<file path="src/rtl/instr_fetch_unit.sv">
// Instruction fetch unit: holds PC and MAR, fetches a 24-bit instruction as three bytes over a
// req/ack port, and updates command_word atomically. Optional build macro: FETCH_TIMEOUT_EN.
module instr_fetch_unit #(
  parameter int ADDR_W         = 8,
  parameter int RESET_PC       = 0,
  parameter int PC_STEP        = 3,
  parameter int TIMEOUT_CYCLES = 15
) (
  input  logic              clk,
  input  logic              rst,
  input  logic              pc_load_en,
  input  logic [ADDR_W-1:0] PC_load,
  input  logic              PC_inc,
  input  logic              MAR_load,
  input  logic              IR_load,
  output logic [ADDR_W-1:0] mem_addr,
  output logic              mem_req,
  input  logic [7:0]        mem_rdata,
  input  logic              mem_ack,
  output logic [23:0]       command_word,
  output logic              ir_valid,
  output logic              busy,
  output logic [ADDR_W-1:0] pc,
  output logic              fetch_err
);

  typedef enum logic [2:0] {S_IDLE, S_B0, S_B1, S_B2, S_DONE} state_t;

  state_t            state, state_nxt;
  logic [ADDR_W-1:0] mar;
  logic              ir_load_q;
  logic [23:0]       shadow;
  logic              start;
  logic              abort;

  assign start = IR_load && !ir_load_q;

  always_comb begin
    state_nxt = state;
    mem_req   = 1'b0;
    mem_addr  = '0;
    case (state)
      S_IDLE: if (start) state_nxt = S_B0;
      S_B0: begin
        mem_req  = 1'b1;
        mem_addr = mar;
        if (mem_ack) state_nxt = S_B1;
      end
      S_B1: begin
        mem_req  = 1'b1;
        mem_addr = mar + ADDR_W'(1);
        if (mem_ack) state_nxt = S_B2;
      end
      S_B2: begin
        mem_req  = 1'b1;
        mem_addr = mar + ADDR_W'(2);
        if (mem_ack) state_nxt = S_DONE;
      end
      S_DONE:  state_nxt = S_IDLE;
      default: state_nxt = S_IDLE;
    endcase
    if (abort) state_nxt = S_IDLE;
  end

  always_ff @(posedge clk or posedge rst) begin
    if (rst) begin
      state        <= S_IDLE;
      pc           <= ADDR_W'(RESET_PC);
      mar          <= '0;
      ir_load_q    <= 1'b0;
      command_word <= '0;
      ir_valid     <= 1'b0;
      busy         <= 1'b0;
    end else begin
      state     <= state_nxt;
      ir_load_q <= IR_load;
      if (pc_load_en)  pc <= PC_load;
      else if (PC_inc) pc <= pc + ADDR_W'(PC_STEP);
      // MAR sees the PC from before any same-cycle PC update
      if (MAR_load && !busy) mar <= pc;
      if (state == S_IDLE && start) begin
        busy     <= 1'b1;
        ir_valid <= 1'b0;
      end
      if (state == S_DONE) begin
        command_word <= shadow;
        ir_valid     <= 1'b1;
        busy         <= 1'b0;
      end
      if (abort) busy <= 1'b0;
    end
  end

  // Bytes assemble here so command_word only ever changes as a whole instruction
  always_ff @(posedge clk) begin
    if (mem_req && mem_ack) begin
      case (state)
        S_B0:    shadow[7:0]   <= mem_rdata;
        S_B1:    shadow[15:8]  <= mem_rdata;
        S_B2:    shadow[23:16] <= mem_rdata;
        default: ;
      endcase
    end
  end

`ifdef FETCH_TIMEOUT_EN
  localparam int CNT_W = $clog2(TIMEOUT_CYCLES + 1);

  logic [CNT_W-1:0] wait_cnt;
  logic             fetch_err_q;

  assign abort     = mem_req && !mem_ack && (wait_cnt == CNT_W'(TIMEOUT_CYCLES - 1));
  assign fetch_err = fetch_err_q;

  always_ff @(posedge clk or posedge rst) begin
    if (rst) begin
      wait_cnt    <= '0;
      fetch_err_q <= 1'b0;
    end else begin
      if (!mem_req || mem_ack || abort) wait_cnt <= '0;
      else                              wait_cnt <= wait_cnt + CNT_W'(1);
      if (abort) fetch_err_q <= 1'b1;
    end
  end
`else
  assign abort     = 1'b0;
  assign fetch_err = 1'b0;
`endif

endmodule

</file>
<file path="config.mk">
export PLATFORM = asap7
export DESIGN_NAME = instr_fetch_unit
export DESIGN_NICKNAME = d
export VERILOG_FILES = /design/src/rtl/instr_fetch_unit.sv
export SDC_FILE = /design/constraint.sdc
export NUM_CORES = 1
export LEC_CHECK = 0
export ABC_AREA = 1
export BUFFER_PORTS_ARGS = -buffer_cell BUFx2_ASAP7_75t_R
export CORE_MARGIN = 0.5
export CORE_UTILIZATION = 45
export CORNER = BC
export CTS_CLUSTER_SIZE = 24
export DETAILED_ROUTE_END_ITERATION = 12
export GPL_TIMING_DRIVEN = 1
export PLACE_DENSITY = 0.66
export REMOVE_ABC_BUFFERS = 1
export SKIP_LAST_GASP = 1
export SLEW_MARGIN = 20
export SYNTH_ARGS = -nofsm -noshare
export SYNTH_HDL_FRONTEND = slang
export SYNTH_SLANG_ARGS = --single-unit
</file>
<file path="constraint.sdc">
# times in ps, capacitances in fF
create_clock -name clk -period 241 [get_ports clk]
set_input_delay 24.1 -clock clk [delete_from_list [all_inputs] [get_ports clk]]
set_output_delay 24.1 -clock clk [all_outputs]
set_load 2 [all_outputs]
</file>
-- Word-level counts from Yosys, hierarchy flattened
Cells that the tools add are included.
- memory bits (writable): 0
- input port bits: 23
- memories kept: 0
- output and inout bits: 44
- bits in latches: 0
- bits in registers: 70
- memory bits (read-only): 0
- mux-type cells: 13
- eq/ne operators: 8
- shift operators: 0
- bitwise logic cells: 0
- div/mod/pow operators: 0
- magnitude comparators: 0
- add/subtract/negate cells: 3
- multiply operators: 0
- reduce and logical (&&, ||, !) cells: 14
- operator list (operator ; count):
    case mux 8 bit (3 select lines) ; 1
    adder 8 x 2 -> 8 bit, second input constant ; 2
    2-to-1 mux 8 bit ; 2
    2-to-1 mux 3 bit ; 4
    case mux 3 bit (4 select lines) ; 1
    adder 8 x 1 -> 8 bit, second input constant ; 1
    != test 2 bit, second input constant ; 4
    == test 3 x 2 -> 1 bit, second input constant ; 2
    AND reduction 2 bit ; 3
    2-to-1 mux 1 bit ; 5
    logical AND 1 bit ; 4
    AND reduction 4 bit ; 1
    nonzero test 2 bit ; 2
    == test 3 x 1 -> 1 bit, second input constant ; 1
    == test 3 bit, second input constant ; 1
    logical NOT 3 bit ; 1
    OR reduction 3 bit ; 1
    logical NOT 1 bit ; 2

-- Longest topological paths before layout
Gate-level depths: netlist of run 1.
- depth after elaboration: 5
- gate-level depth with buffers: 8
- gate-level depth less buffers: 7

-- Least setup slack after synthesis of run 1
Ideal clock, no wire load.
- path kind: flip-flop to output port
- from: reg mar[1]
- to: out mem_addr[6]
- buffers on the path: 0
- data arrival time: 155.7 ps
- slack: 61.2 ps
- stages on the path, launching flop included: 7
- cell sequence: DFFASRHQNx1 > NOR2x1 > NAND2x1 > NOR2x1 > AO21x1 > NAND2x1 > OAI21x1
- cells in the longest elaborated chain, start to end: 2
- RTL lines (what ; line ; text):
    start: declaration ; 30 ; logic [ADDR_W-1:0] mar;
    start signal: assignment ; 80 ; if (MAR_load && !busy) mar <= pc;
    adder 8 x 2 -> 8 bit or adder 8 x 1 -> 8 bit (tied branches) ; 56, 51 ;
    case mux 8 bit (3 select lines) * ; 42 ; case (state)
    end: declaration ; 16 ; output logic [ADDR_W-1:0] mem_addr,
Every way passes the cells marked *; elsewhere a longest branch is shown, timed or not.

-- Worst setup path after layout of run 1
- from: reg mar[2]
- to: out mem_addr[5]
Same word-level chain as after synthesis.

==> summary.md, run 1 <==
| Metric | Value |
|---|---|
| Worst EP required | 217 ps |
| H-tree level count | 3 |
| Leading area contributor after synthesis | DFFASRHQNx1 |
| Hold depth | 3 |
| CTS root buf | BUFx4 |
| GRT Overall Usage | 0.0840 |
| Max Slew Vio Count | 0 |
| Post-route setup TNS | 0 ps |
| Total Nets Final | 547 |
| Max clock buf depth | 2 |
| Setup-failing EPs final | 0 |
| Diodes inserted | 0 |
| Crit Path Category | reg2out |
| Commonest non-fill, non-tap cells in the layout | 85 x BUFx2, 73 x INVx1, 62 x AO21x1, 55 x NOR2x1 |
| Status | finished, final reports clean |
| DR vias | 3483 |
| Yosys reg bits | 70 |
| Final WL | 896 um |
| Fill cells | 625 |
| R2r setup slk | 39 ps |
| # rows | 39 |
| Post-synth cell types | 36 |
| Worst Tran Pin Value | 112 ps |
| Mapped Cells | 382 |
| Pleak | 31.4 nW |
| Core Area | 112 um2 |
| Post-place setup slack | 39.9 ps |
| Design Area, Final | 63.6 um2 |
| Hold Path Class | in2reg |
| Critical path data arrival time | 207 ps |
| Cell Area, Placed | 59.0 um2 |
| Rel. slew slack | 0.651 |
| Hpwl dp | 631 um |
| Gpl congestion | 0.523 |
| Dpl cells | 558 |
| Share of cells above drive strength 1 | 0.293 |
| Buffers on Ports | 65 |
| Seq/Total Area, Yosys | 0.475 |
| Post-route M2 wirelength | 366 um |
| Final hold violation count | 0 |
| Initial DRC Count | 67 |
| CTS Buf Count | 9 |
| Non-filler cells, final | 607 |
| Antenna-violating nets left | 0 |
| Vias in the first global route | 3310 |
| Register area | 24.4 um2 |
| Starting density of the core | 0.459 |
| Vias per Instance | 5.74 |
| I/O pins | 67 |
| Commonest non-fill, non-tap cell in the layout | BUFx2 |
| Largest net degree at the start of global routing | 47 |
| Hold Startpoint | pc_load_en |
| Worst Setup End Kind | output pin |
| Synth Cell Area | 51.5 um2 |
| CP Launch Type | flip-flop |
| Worst vdd ir | 15.3 mV |
| Final Worst Setup Slack | 10.1 ps |
| Syn. warnings | 1 |
| Synth-to-Final Area Change | 23.6% |
| Worst-path clk slew | 17 ps |
| Footprint of the multi-input gates | 21.6 um2 |
| Period utilization | 0.958 |
| CTS tree | done |
| Reg-to-reg startpoint | state[1]$_DFFE_PP0P_ |
| Max FO, Critical Path | 4 |
| Synth area leaders | DFFASRHQNx1 34%, DFFHQNx1 14%, AO21x1 11% |
| Mapped Avg Cell Area | 0.135 um2 |
| DR WL/cell | 1.48 um |
| Worst-Skew Late Latency | 47 ps |
| Top-area cell type share of the netlist area | 0.339 |
| Die Area | 137 um2 |
| Reg2reg end | command_word[21]$_DFFE_PP0P_ |
| DRC violations left | 0 |
| Pre-Repair DR Iteration Count | 3 |
| Tot Pwr | 2.14 mW |
| Clock sinks | 70 |
| Period minus WS final | 231 ps |
| Worst reg-to-reg path cell count | 6 |
| Fmax | 4330 MHz |
| Die W | 11.7 um |
| DIE HEIGHT | 11.7 um |
| Max Cap Violations | 0 |
| Clock skew | 3.53 ps |
| First-pass GRT wire length | 1480 um |
| M3 wire len | 428 um |
| Hold EP | pc[7]$_DFFE_PP0P_ |
| WL M4 | 72 um |
| PwrDens | 33700 nW/um2 |
| Grt total ovfl | 0 |
## cell type report
class	count	area share
tie	47	0.0323
tap	78	0.0357
clock inverter	4	0.00527
inverter	80	0.0580
multi-input combinational	215	0.339
clock buffer	12	0.0252
timing repair buffer	101	0.121
sequential	70	0.384
## stage by stage
step	hold slack, ps	utilization
global route	0.00316	0.568
global placement	27.4	0.527
CTS	0.0174	0.558
finish	1.93	0.568
floorplan	14.1	-
detailed placement	27.4	0.527
## state kept, by name (all words and copies together) (netlist names)
register,count
ir_valid,1
busy,1
state,3
pc,8
shadow,24
command_word,24
mar,8
ir_load_q,1
## worst max path at each step
stage,from,to,slack (ps),cells after the start
6_report,mar[2]$_DFFE_PP0P_,mem_addr[5],10,8
5_1_grt,mar[2]$_DFFE_PP0P_,mem_addr[7],-0.4,8
4_1_cts,state[2]$_DFFE_PP0P_,mem_addr[6],0.1,6
3_5_place_dp,mar[1]$_DFFE_PP0P_,mem_addr[6],40,7
3_3_place_gp,mar[1]$_DFFE_PP0P_,mem_addr[6],43,7
2_1_floorplan,state[2]$_DFFE_PP0P_,command_word[16]$_DFFE_PP0P_,47,5
## synthesized netlist by cell type
library cell	instances
OAI22x1	1
INVx4	3
OA211x2	1
BUFx2	6
AND3x4	2
BUFx4f	1
XNOR2x2	2
BUFx6f	5
AND2x6	1
BUFx12f	1
AO221x1	3
NOR2x1	55
AO21x1	62
INVx2	2
INVx1	75
NOR3x1	1
AO22x1	3
TIELOx1	1
AND2x2	7
NAND2x1	13
AO21x2	3
OA21x2	3
TIEHIx1	1
OAI21x1	11
NAND3x1	3
AND3x1	19
OR4x1	1
AOI21x1	8
BUFx3	2
AND3x2	1
DFFASRHQNx1	46
XOR2x2	8
NAND2x2	3
DFFHQNx1	24
OR3x1	1
AOI22x1	3
## kinds of logic after synthesis
kind of cell | after synthesis | share of synthesized area
xor+xnor | 10 | 0.0312
buf+inv | 95 | 0.105
compound gates | 98 | 0.190
simple gates | 107 | 0.198
other cells | 2 | 0.00170
flops | 70 | 0.475
## where the power goes
| part | total [mW] | internal (mW) | switching [mW] |
|---|---|---|---|
| logic | 1.01 | 0.477 | 0.529 |
| registers | 0.795 | 0.697 | 0.0977 |
| clock network | 0.343 | 0.178 | 0.165 |
| total | 2.14 | 1.35 | 0.792 |
## worst max-delay path, stage by stage, from the launching register on
cell and delay [ps]:
DFFASRHQNx1 46, NOR2x1 17, NAND2x1 19, NOR2x1 20
NAND2x1 17, NAND2x1 9, NAND2x1 10, NAND2x1 7
BUFx2 15
## per-layer routing
| layer | track usage | up-vias | share of wire |
|---|---|---|---|
| M7 | 0 | - | 0 |
| M6 | 0 | 0 | 0 |
| M5 | 0.0289 | 0 | 0.031 |
| M4 | 0.0277 | 43 | 0.080 |
| M3 | 0.156 | 176 | 0.48 |
| M2 | 0.204 | 1834 | 0.41 |
| M1 | - | 1430 | - |
## repair_timing
| item | in CTS | in global routing |
|---|---|---|
| setup buffers | 6 | 8 |
| pin swaps | 0 | 4 |
| hold buffers | 15 | 4 |
| setup endpoints to repair | 4 | 5 |
| hold endpoints to repair | 12 | 4 |
| resized for setup | 0 | 2 |
No activity file was read; power rests on OpenSTA's default activity.
==> run 2, diff against run 1 <==
--- a/config.mk
+++ b/config.mk
@@ -5,7 +5,6 @@
 export SDC_FILE = /design/constraint.sdc
 export NUM_CORES = 1
 export LEC_CHECK = 0
-export ABC_AREA = 1
 export BUFFER_PORTS_ARGS = -buffer_cell BUFx2_ASAP7_75t_R
 export CORE_MARGIN = 0.5
 export CORE_UTILIZATION = 45
@@ -13,7 +12,7 @@
 export CTS_CLUSTER_SIZE = 24
 export DETAILED_ROUTE_END_ITERATION = 12
 export GPL_TIMING_DRIVEN = 1
-export PLACE_DENSITY = 0.66
+export PLACE_DENSITY = 0.67
 export REMOVE_ABC_BUFFERS = 1
 export SKIP_LAST_GASP = 1
 export SLEW_MARGIN = 20
==> run 2 against run 1 <==
Worst setup slack worse by 12 ps. Count of clock-buffer cells in the layout is 2 lower. First-iteration DRC count is 6.0% higher. Die area is 6.0% lower. Non-clock buffer count is 18 higher. Critical endpoint is now mem_addr[6]. The flow now finishes with violations (negative setup slack). Wire length is 8.7% lower. Sequential power is 10% higher. Sequential share of layout area is 1.4 points higher.
==> summary.md, run 2 <==
| Metric | Value |
|---|---|
| Status | finished, violations left |
| Failing checks | negative setup slack |
| Mapped Avg Cell Area | 0.142 um2 (+5.3%) |
| Top_reg_cell synth | DFFASRHQNx1 |
| CP Launch Type | flip-flop |
| Clock sinks | 70 (unchanged) |
| DR WL/cell | 1.43 um (-3.5%) |
| First-pass GRT wire length | 1350 um (-9.0%) |
| Dpl cells | 512 (-8.2%) |
| CTS tree | done |
| Yosys reg bits | 70 (unchanged) |
| Max clock buf depth | 2 (unchanged) |
| Worst Setup End Kind | output pin |
| Hold Path Class | in2reg |
| Worst EP required | 217 ps (about the same) |
| PwrDens | 38300 nW/um2 (+14%) |
| Max Cap Violations | 0 (unchanged) |
| Most common cell in the netlist | OA21x2 |
| Commonest non-fill, non-tap cells in the layout | 96 x BUFx2, 54 x OA21x2, 52 x NAND2x1, 46 x DFFASRHQNx1, 46 x TIEHIx1 |
| Gpl congestion | 0.521 (-0.42%) |
| Worst Tran Pin Value | 111 ps (-0.533 ps) |
| Share of cells above drive strength 1 | 0.438 (+0.145) |
| Vias in the first global route | 3107 (-6.1%) |
| Diodes inserted | 0 (unchanged) |
| Worst vdd ir | 11.2 mV (-27%) |
| Top flop regs | command_word (24), shadow (24) |
| Rel. slew slack | 0.653 (+0.00167) |
| Period utilization | 1.01 (+0.0517) |
| I/O pins | 67 (unchanged) |
| Clock skew | 4.55 ps (+1.01 ps) |
| Final WL | 818 um (-8.7%) |
| Synth-to-Final Area Change | 27.6% |
| Hold Startpoint | mem_rdata[7] |
| DR vias | 3301 (-5.2%) |
| Period minus WS final | 243 ps (+12.5 ps) |
| Synth area leaders | DFFASRHQNx1 36%, DFFHQNx1 15%, OA21x2 11% |
| Worst-path clk slew | 30 ps (+13 ps) |
| Setup-failing EPs final | 2 (+2) |
| Final hold violation count | 0 (unchanged) |
| Total Nets Final | 516 (-5.7%) |
| Fmax | 4110 MHz (-5.1%) |
| Most frequent cells after synthesis | 54 x OA21x2, 52 x NAND2x1, 46 x DFFASRHQNx1, 44 x INVx1 |
| Reg-to-reg startpoint | state[0]$_DFFE_PP0P_ |
| CTS root buf | BUFx2 |
| RSZ-0062 raised after global routing | yes |
| Starting density of the core | 0.457 (-0.00239) |
| Max Slew Vio Count | 0 (unchanged) |
| Synth async-reset ratio | 0.657 (unchanged) |
| Final Worst Setup Slack | -2.40 ps (-12.5 ps) |
| Pleak | 31.8 nW (+1.3%) |
| CTS Buf Count | 9 (unchanged) |
| Post-synth cell types | 32 (-11%) |
| # rows | 38 (-2.6%) |
| Pre-Repair DR Iteration Count | 2 (-1) |
| Hpwl dp | 568 um (-9.9%) |
| Synth Cell Area | 48.1 um2 (-6.5%) |
| Crit path buf inv count | 1 (unchanged) |
| Grt total ovfl | 0 (unchanged) |
| Max incr delay on CP | 50 ps (+5 ps) |
| Cell Area, Placed | 56.1 um2 (-4.9%) |
| Commonest non-fill, non-tap cell in the layout | BUFx2 |
| GRT Overall Usage | 0.0826 (-0.00141) |
| Die Area | 129 um2 (-6.0%) |
| Critical-path cell list | OR5x1, OR2x2, XOR2x2, AO32x1, BUFx3 |
| Initial DRC Count | 71 (+6.0%) |
| Top delay family on crit path | simple AND/OR/NAND/NOR gates |
| Core Area | 105 um2 (-6.0%) |
| H-tree level count | 3 (unchanged) |
| Worst-Skew Late Latency | 47 ps (about the same) |
| Non-filler cells, final | 574 (-5.4%) |
| Critical path launch point | mar[1]$_DFFE_PP0P_ |
| Critical path data arrival time | 219 ps (+12 ps) |
| Crit Path Category | reg2out |
| Mapped Cells | 339 (-11%) |
| Vias per Instance | 5.75 (+0.22%) |
| Design Area, Final | 61.4 um2 (-3.5%) |
| Slowest cell on crit path | DFFASRHQNx1 |
| Syn. warnings | 1 (unchanged) |
| DRC violations left | 0 (unchanged) |
| Leading area contributor after synthesis | DFFASRHQNx1 |
| Top-area cell type share of the netlist area | 0.362 (+0.0236) |
| Die W | 11.3 um (-3.0%) |
| Seq/Total Area, Yosys | 0.508 (+0.0331) |
| Max FO, Critical Path | 4 (unchanged) |
| DIE HEIGHT | 11.3 um (-3.0%) |
| Antenna-violating nets left | 0 (unchanged) |
| Buffers on Ports | 65 (unchanged) |
| Largest net degree at the start of global routing | 49 (+4.3%) |
[run 2: cell count changes after synthesis, moves of 4 or more]
cell | previous run | this run
XOR2x2 | 8 | 2
AND2x2 | 7 | 12
INVx1 | 75 | 44
NAND2x1 | 13 | 52
AOI21x1 | 8 | 1
NOR2x1 | 55 | 13
AO21x1 | 62 | 24
OR3x1 | 1 | 5
OAI21x1 | 11 | 3
XNOR2x2 | 2 | 8
AND3x1 | 19 | 5
OR4x1 | 1 | 5
OA21x2 | 3 | 54
BUFx2 | 6 | 15
[run 2: worst paths after layout]
| path | end | slack, ps | cells past startpoint |
|---|---|---|---|
| worst max register to register | command_word[11]$_DFFE_PP0P_ | 34 | 7 |
| worst max-delay path | mem_addr[6] | -2 | 5 |
| max in group asynchronous | command_word[5]$_DFFE_PP0P_ | 164 | 4 |
| worst min-delay path | shadow[7]$_DFFE_PP_ | 3 | 3 |
| min in group asynchronous | mar[5]$_DFFE_PP0P_ | 11 | 3 |
| worst min register to register | ir_valid$_DFFE_PP0P_ | 39 | 1 |
[run 2: logic make-up after synthesis]
| group | after synthesis | synth area share |
|---|---|---|
| xor gates and xnor gates | 10 | 0.0333 |
| AOI/OAI and AO/OA | 91 | 0.193 |
| and+or+nand+nor | 100 | 0.187 |
| other | 2 | 0.00182 |
| DFF | 70 | 0.508 |
| buffers and inverters | 66 | 0.0773 |
[run 2: stage by stage]
| stage | util | worst slack, ps | TNS, ps | hold WS [ps] | total power, mW |
|---|---|---|---|---|---|
| 6_report | 0.583 | -2.40 | -4.76 | 2.98 | 2.35 |
| 5_1_grt | 0.583 | -9.84 | -21.8 | 0.266 | 2.43 |
| 4_1_cts | 0.578 | -6.89 | -8.09 | 1.09 | 2.32 |
| 3_5_place_dp | 0.533 | 31.1 | 0 | 26.9 | 1.97 |
| 3_3_place_gp | 0.533 | 36.9 | 0 | 26.7 | 1.96 |
| 2_1_floorplan | - | -31.4 | -754 | 14.1 | 1.71 |
[run 2: repair_timing]
item,CTS,global route
setup buffers,15,5
hold buffers,26,0
endpoints found under the setup margin,5,6
pin swaps,5,3
gates resized for setup,2,3
endpoints found under the hold margin,49,0
[run 2: metal layers]
layer	GRT usage	part of all wire	wire length [um]
M7	0	0	0
M6	0	0	0
M5	0.0259	0.033	27
M4	0.0261	0.066	54
M3	0.160	0.48	393
M2	0.195	0.42	344
[run 2: worst register-to-register path: stages (launching register included)]
cell	delay (ps)
DFFASRHQNx1	46
BUFx6f	18
BUFx3	17
NAND2x1	16
NOR2x1	13
BUFx6f	25
NAND2x1	42
OA21x2	18
[run 2: power by group]
part           internal, mW  switching, mW  total, mW
Sequential            0.751          0.126      0.878
Combinational         0.675          0.527       1.20
Clock                0.0964          0.173      0.269
[run 2: cell type report]
type	instances	area, um2
Fill cell	593	43.9
Sequential cell	70	24.4
Timing Repair Buffer	119	9.37
Multi-Input combinational cell	201	19.9
Tie cell	47	2.06
Inverter	45	1.98
Tap cell	76	2.22
Clock inverter	6	0.539
Clock buffer	10	0.889
==> run 3, diff against run 2 <==
--- a/config.mk
+++ b/config.mk
@@ -6,13 +6,14 @@
 export NUM_CORES = 1
 export LEC_CHECK = 0
 export BUFFER_PORTS_ARGS = -buffer_cell BUFx2_ASAP7_75t_R
+export CAP_MARGIN = 0
 export CORE_MARGIN = 0.5
-export CORE_UTILIZATION = 45
+export CORE_UTILIZATION = 40
 export CORNER = BC
 export CTS_CLUSTER_SIZE = 24
 export DETAILED_ROUTE_END_ITERATION = 12
 export GPL_TIMING_DRIVEN = 1
-export PLACE_DENSITY = 0.67
+export PLACE_DENSITY = 0.61
 export REMOVE_ABC_BUFFERS = 1
 export SKIP_LAST_GASP = 1
 export SLEW_MARGIN = 20
==> run 3 against run 2 <==
The run now ends clean. Maximum frequency rose by 1.8%. Final area shrank 0.50%. Sequential share of layout area rose by 0.20 points. Critical path depth stayed put. First-iteration DRC count decreased by 20%. Non-clock buffer count down 9. Combinational power fell by 4%. Register-to-register slack got worse by 9.9 ps. Wire length grew 2.2%. Critical path type unchanged. Largest power group unchanged.
==> summary.md, run 3 (synthesis results as in run 2) <==
| Metric | Value |
|---|---|
| Status | finished, final reports clean |
| Critical path data arrival time | 215 ps (-4 ps) |
| Max Slew Vio Count | 0 (unchanged) |
| GRT Overall Usage | 0.0764 (-0.00619) |
| DRC violations left | 0 (unchanged) |
| Worst vdd ir | 14.3 mV (+29%) |
| Commonest non-fill, non-tap cell in the layout | BUFx2 |
| Largest net degree at the start of global routing | 49 (unchanged) |
| Final Worst Setup Slack | 1.84 ps (+4.25 ps) |
| Initial DRC Count | 57 (-20%) |
| Critical-path cell list | BUFx3, NOR2x1, XNOR2x2, AO32x1, BUFx3 |
| Gpl congestion | 0.512 (-1.8%) |
| Max clock buf depth | 2 (unchanged) |
| Grt total ovfl | 0 (unchanged) |
| Fmax | 4180 MHz (+1.8%) |
| Worst Setup End Kind | output pin |
| Crit Path Category | reg2out |
| Max Cap Violations | 0 (unchanged) |
| Die Area | 143 um2 (+11%) |
| Die W | 12.0 um (+5.5%) |
| Max incr delay on CP | 65 ps (+14 ps) |
| Total Nets Final | 507 (-1.7%) |
| Top flop regs | command_word (24), shadow (24) |
| Vias per Instance | 5.81 (+1.1%) |
| Pre-Repair DR Iteration Count | 2 (unchanged) |
| Clock sinks | 70 (unchanged) |
| Antenna-violating nets left | 0 (unchanged) |
| Synth-to-Final Area Change | 26.9% |
| RSZ-0062 raised after global routing | yes |
| DR WL/cell | 1.47 um (+3.1%) |
| Vias in the first global route | 3117 (+0.32%) |
| H-tree level count | 3 (unchanged) |
| Slowest cell on crit path | DFFASRHQNx1 |
| Final hold violation count | 0 (unchanged) |
| I/O pins | 67 (unchanged) |
| Hpwl dp | 577 um (+1.5%) |
| CTS root buf | BUFx4 |
| Period utilization | 0.992 (-0.0176) |
| Most used cell along the critical path | BUFx3 |
| Core Area | 118 um2 (+12%) |
| Hold Path Class | in2async |
| Pleak | 31.7 nW (-0.24%) |
| First-pass GRT wire length | 1370 um (+1.9%) |
| M2 Resource Use GR | 0.182 (-0.0129) |
| CTS tree | done |
| Clock skew | 2.93 ps (-1.62 ps) |
| CP Launch Type | flip-flop |
| Max FO, Critical Path | 9 (+5) |
| DIE HEIGHT | 12.0 um (+5.5%) |
| Dpl cells | 518 (+1.2%) |
| Worst-Skew Late Latency | 47 ps (about the same) |
| # rows | 40 (+5.3%) |
| Commonest non-fill, non-tap cells in the layout | 85 x BUFx2, 54 x OA21x2, 52 x NAND2x1, 46 x DFFASRHQNx1, 46 x TIEHIx1 |
| M3 Track Usage GR | 0.143 (-0.0171) |
| Worst-path clk slew | 19 ps (-12 ps) |
| Share of cells above drive strength 1 | 0.427 (-0.0103) |
| Period minus WS final | 239 ps (-4.25 ps) |
| PwrDens | 38700 nW/um2 (+1.1%) |
| DR vias | 3307 (+0.18%) |
| Buffers on Ports | 65 (unchanged) |
| Non-filler cells, final | 569 (-0.87%) |
| Grt peak-use layer | M2 |
| Rel. slew slack | 0.631 (-0.0222) |
| Post-place setup slack | 39.9 ps (+8.81 ps) |
| GR Util M4 | 0.0242 (-0.00185) |
| CTS Buf Count | 9 (unchanged) |
| Setup-failing EPs final | 0 (-2) |
| Worst Tran Pin Value | 118 ps (+7.11 ps) |
| Worst EP required | 217 ps (about the same) |
| Crit path buf inv count | 2 (+1) |
| Diodes inserted | 0 (unchanged) |
| Top delay family on crit path | flip-flops |
| Final WL | 836 um (+2.2%) |
| Starting density of the core | 0.408 (-0.0486) |
## run 3: cell types whose count changed in the layout (fill, tap and decap cells not counted), moves of 2 or more
cell / previous run / this run
BUFx2: 96 / 85
BUFx4: 0 / 9
BUFx3: 28 / 22
INVx3: 2 / 0
## run 3: layer usage
metal  wire length, um  up-vias
M6                   0        0
M7                   0        -
M4                  63       43
M3                 388      156
M2                 350     1777
M5                  32        0
M1                   -     1331
## run 3: area by class of cell
| type | count | area (um2) |
|---|---|---|
| inverter | 45 | 1.98 |
| tie | 47 | 2.06 |
| timing repair buffer | 110 | 8.56 |
| fill | 661 | 56.7 |
| tap | 80 | 2.33 |
| clock inverter | 5 | 0.496 |
| clock buffer | 11 | 1.33 |
| multi-input combinational | 201 | 19.9 |
| sequential | 70 | 24.4 |
## run 3: repair_timing
action / CTS / global route
setup endpoints to repair: 4 / 4
hold endpoints to repair: 33 / 0
hold buffers: 21 / 0
resized for setup: 1 / 2
setup buffers: 7 / 7
pin swaps: 2 / 1
## run 3: path summary, 6_finish.rpt
kind	from	endpoint	slack (ps)	cells past startpoint
hold / removal	rst	command_word[3]$_DFFE_PP0P_	2	2
hold reg to reg	ir_valid$_DFFE_PP0P_	ir_valid$_DFFE_PP0P_	38	1
setup / recovery	state[1]$_DFFE_PP0P_	mem_addr[6]	2	5
setup reg to reg	state[0]$_DFFE_PP0P_	command_word[3]$_DFFE_PP0P_	24	7
max in group asynchronous	rst	pc[1]$_DFFE_PP0P_	171	3
min in group clk	pc_load_en	pc[1]$_DFFE_PP0P_	2	2
## run 3: stage by stage
| stage | utilization | TNS (ps) | power, mW | area (um2) | hold slack, ps |
|---|---|---|---|---|---|
| 3_3_place_gp | 0.479 | 0 | 1.97 | 56.4 | 26.5 |
| 3_5_place_dp | 0.479 | 0 | 1.97 | 56.4 | 26.3 |
| 4_1_cts | 0.513 | -2.96 | 2.34 | 60.4 | 1.44 |
| 6_report | 0.518 | 0 | 2.36 | 61.1 | 1.67 |
| 5_1_grt | 0.518 | -12.0 | 2.45 | 61.1 | 0.279 |
| 2_1_floorplan | - | -754 | 1.71 | 48.3 | 14.1 |
## run 3: worst register-to-register path: stages (launching register included)
cell	delay, ps
DFFASRHQNx1	51
BUFx6f	20
BUFx3	17
NAND2x1	18
NOR2x1	14
BUFx6f	23
NAND2x1	44
OA21x2	18
## run 3: power by group
group	leakage, nW	switching [mW]	internal [mW]
clock	1.46	0.174	0.151
combinational	21.2	0.508	0.641
sequential	9.05	0.136	0.753
total	31.7	0.818	1.55
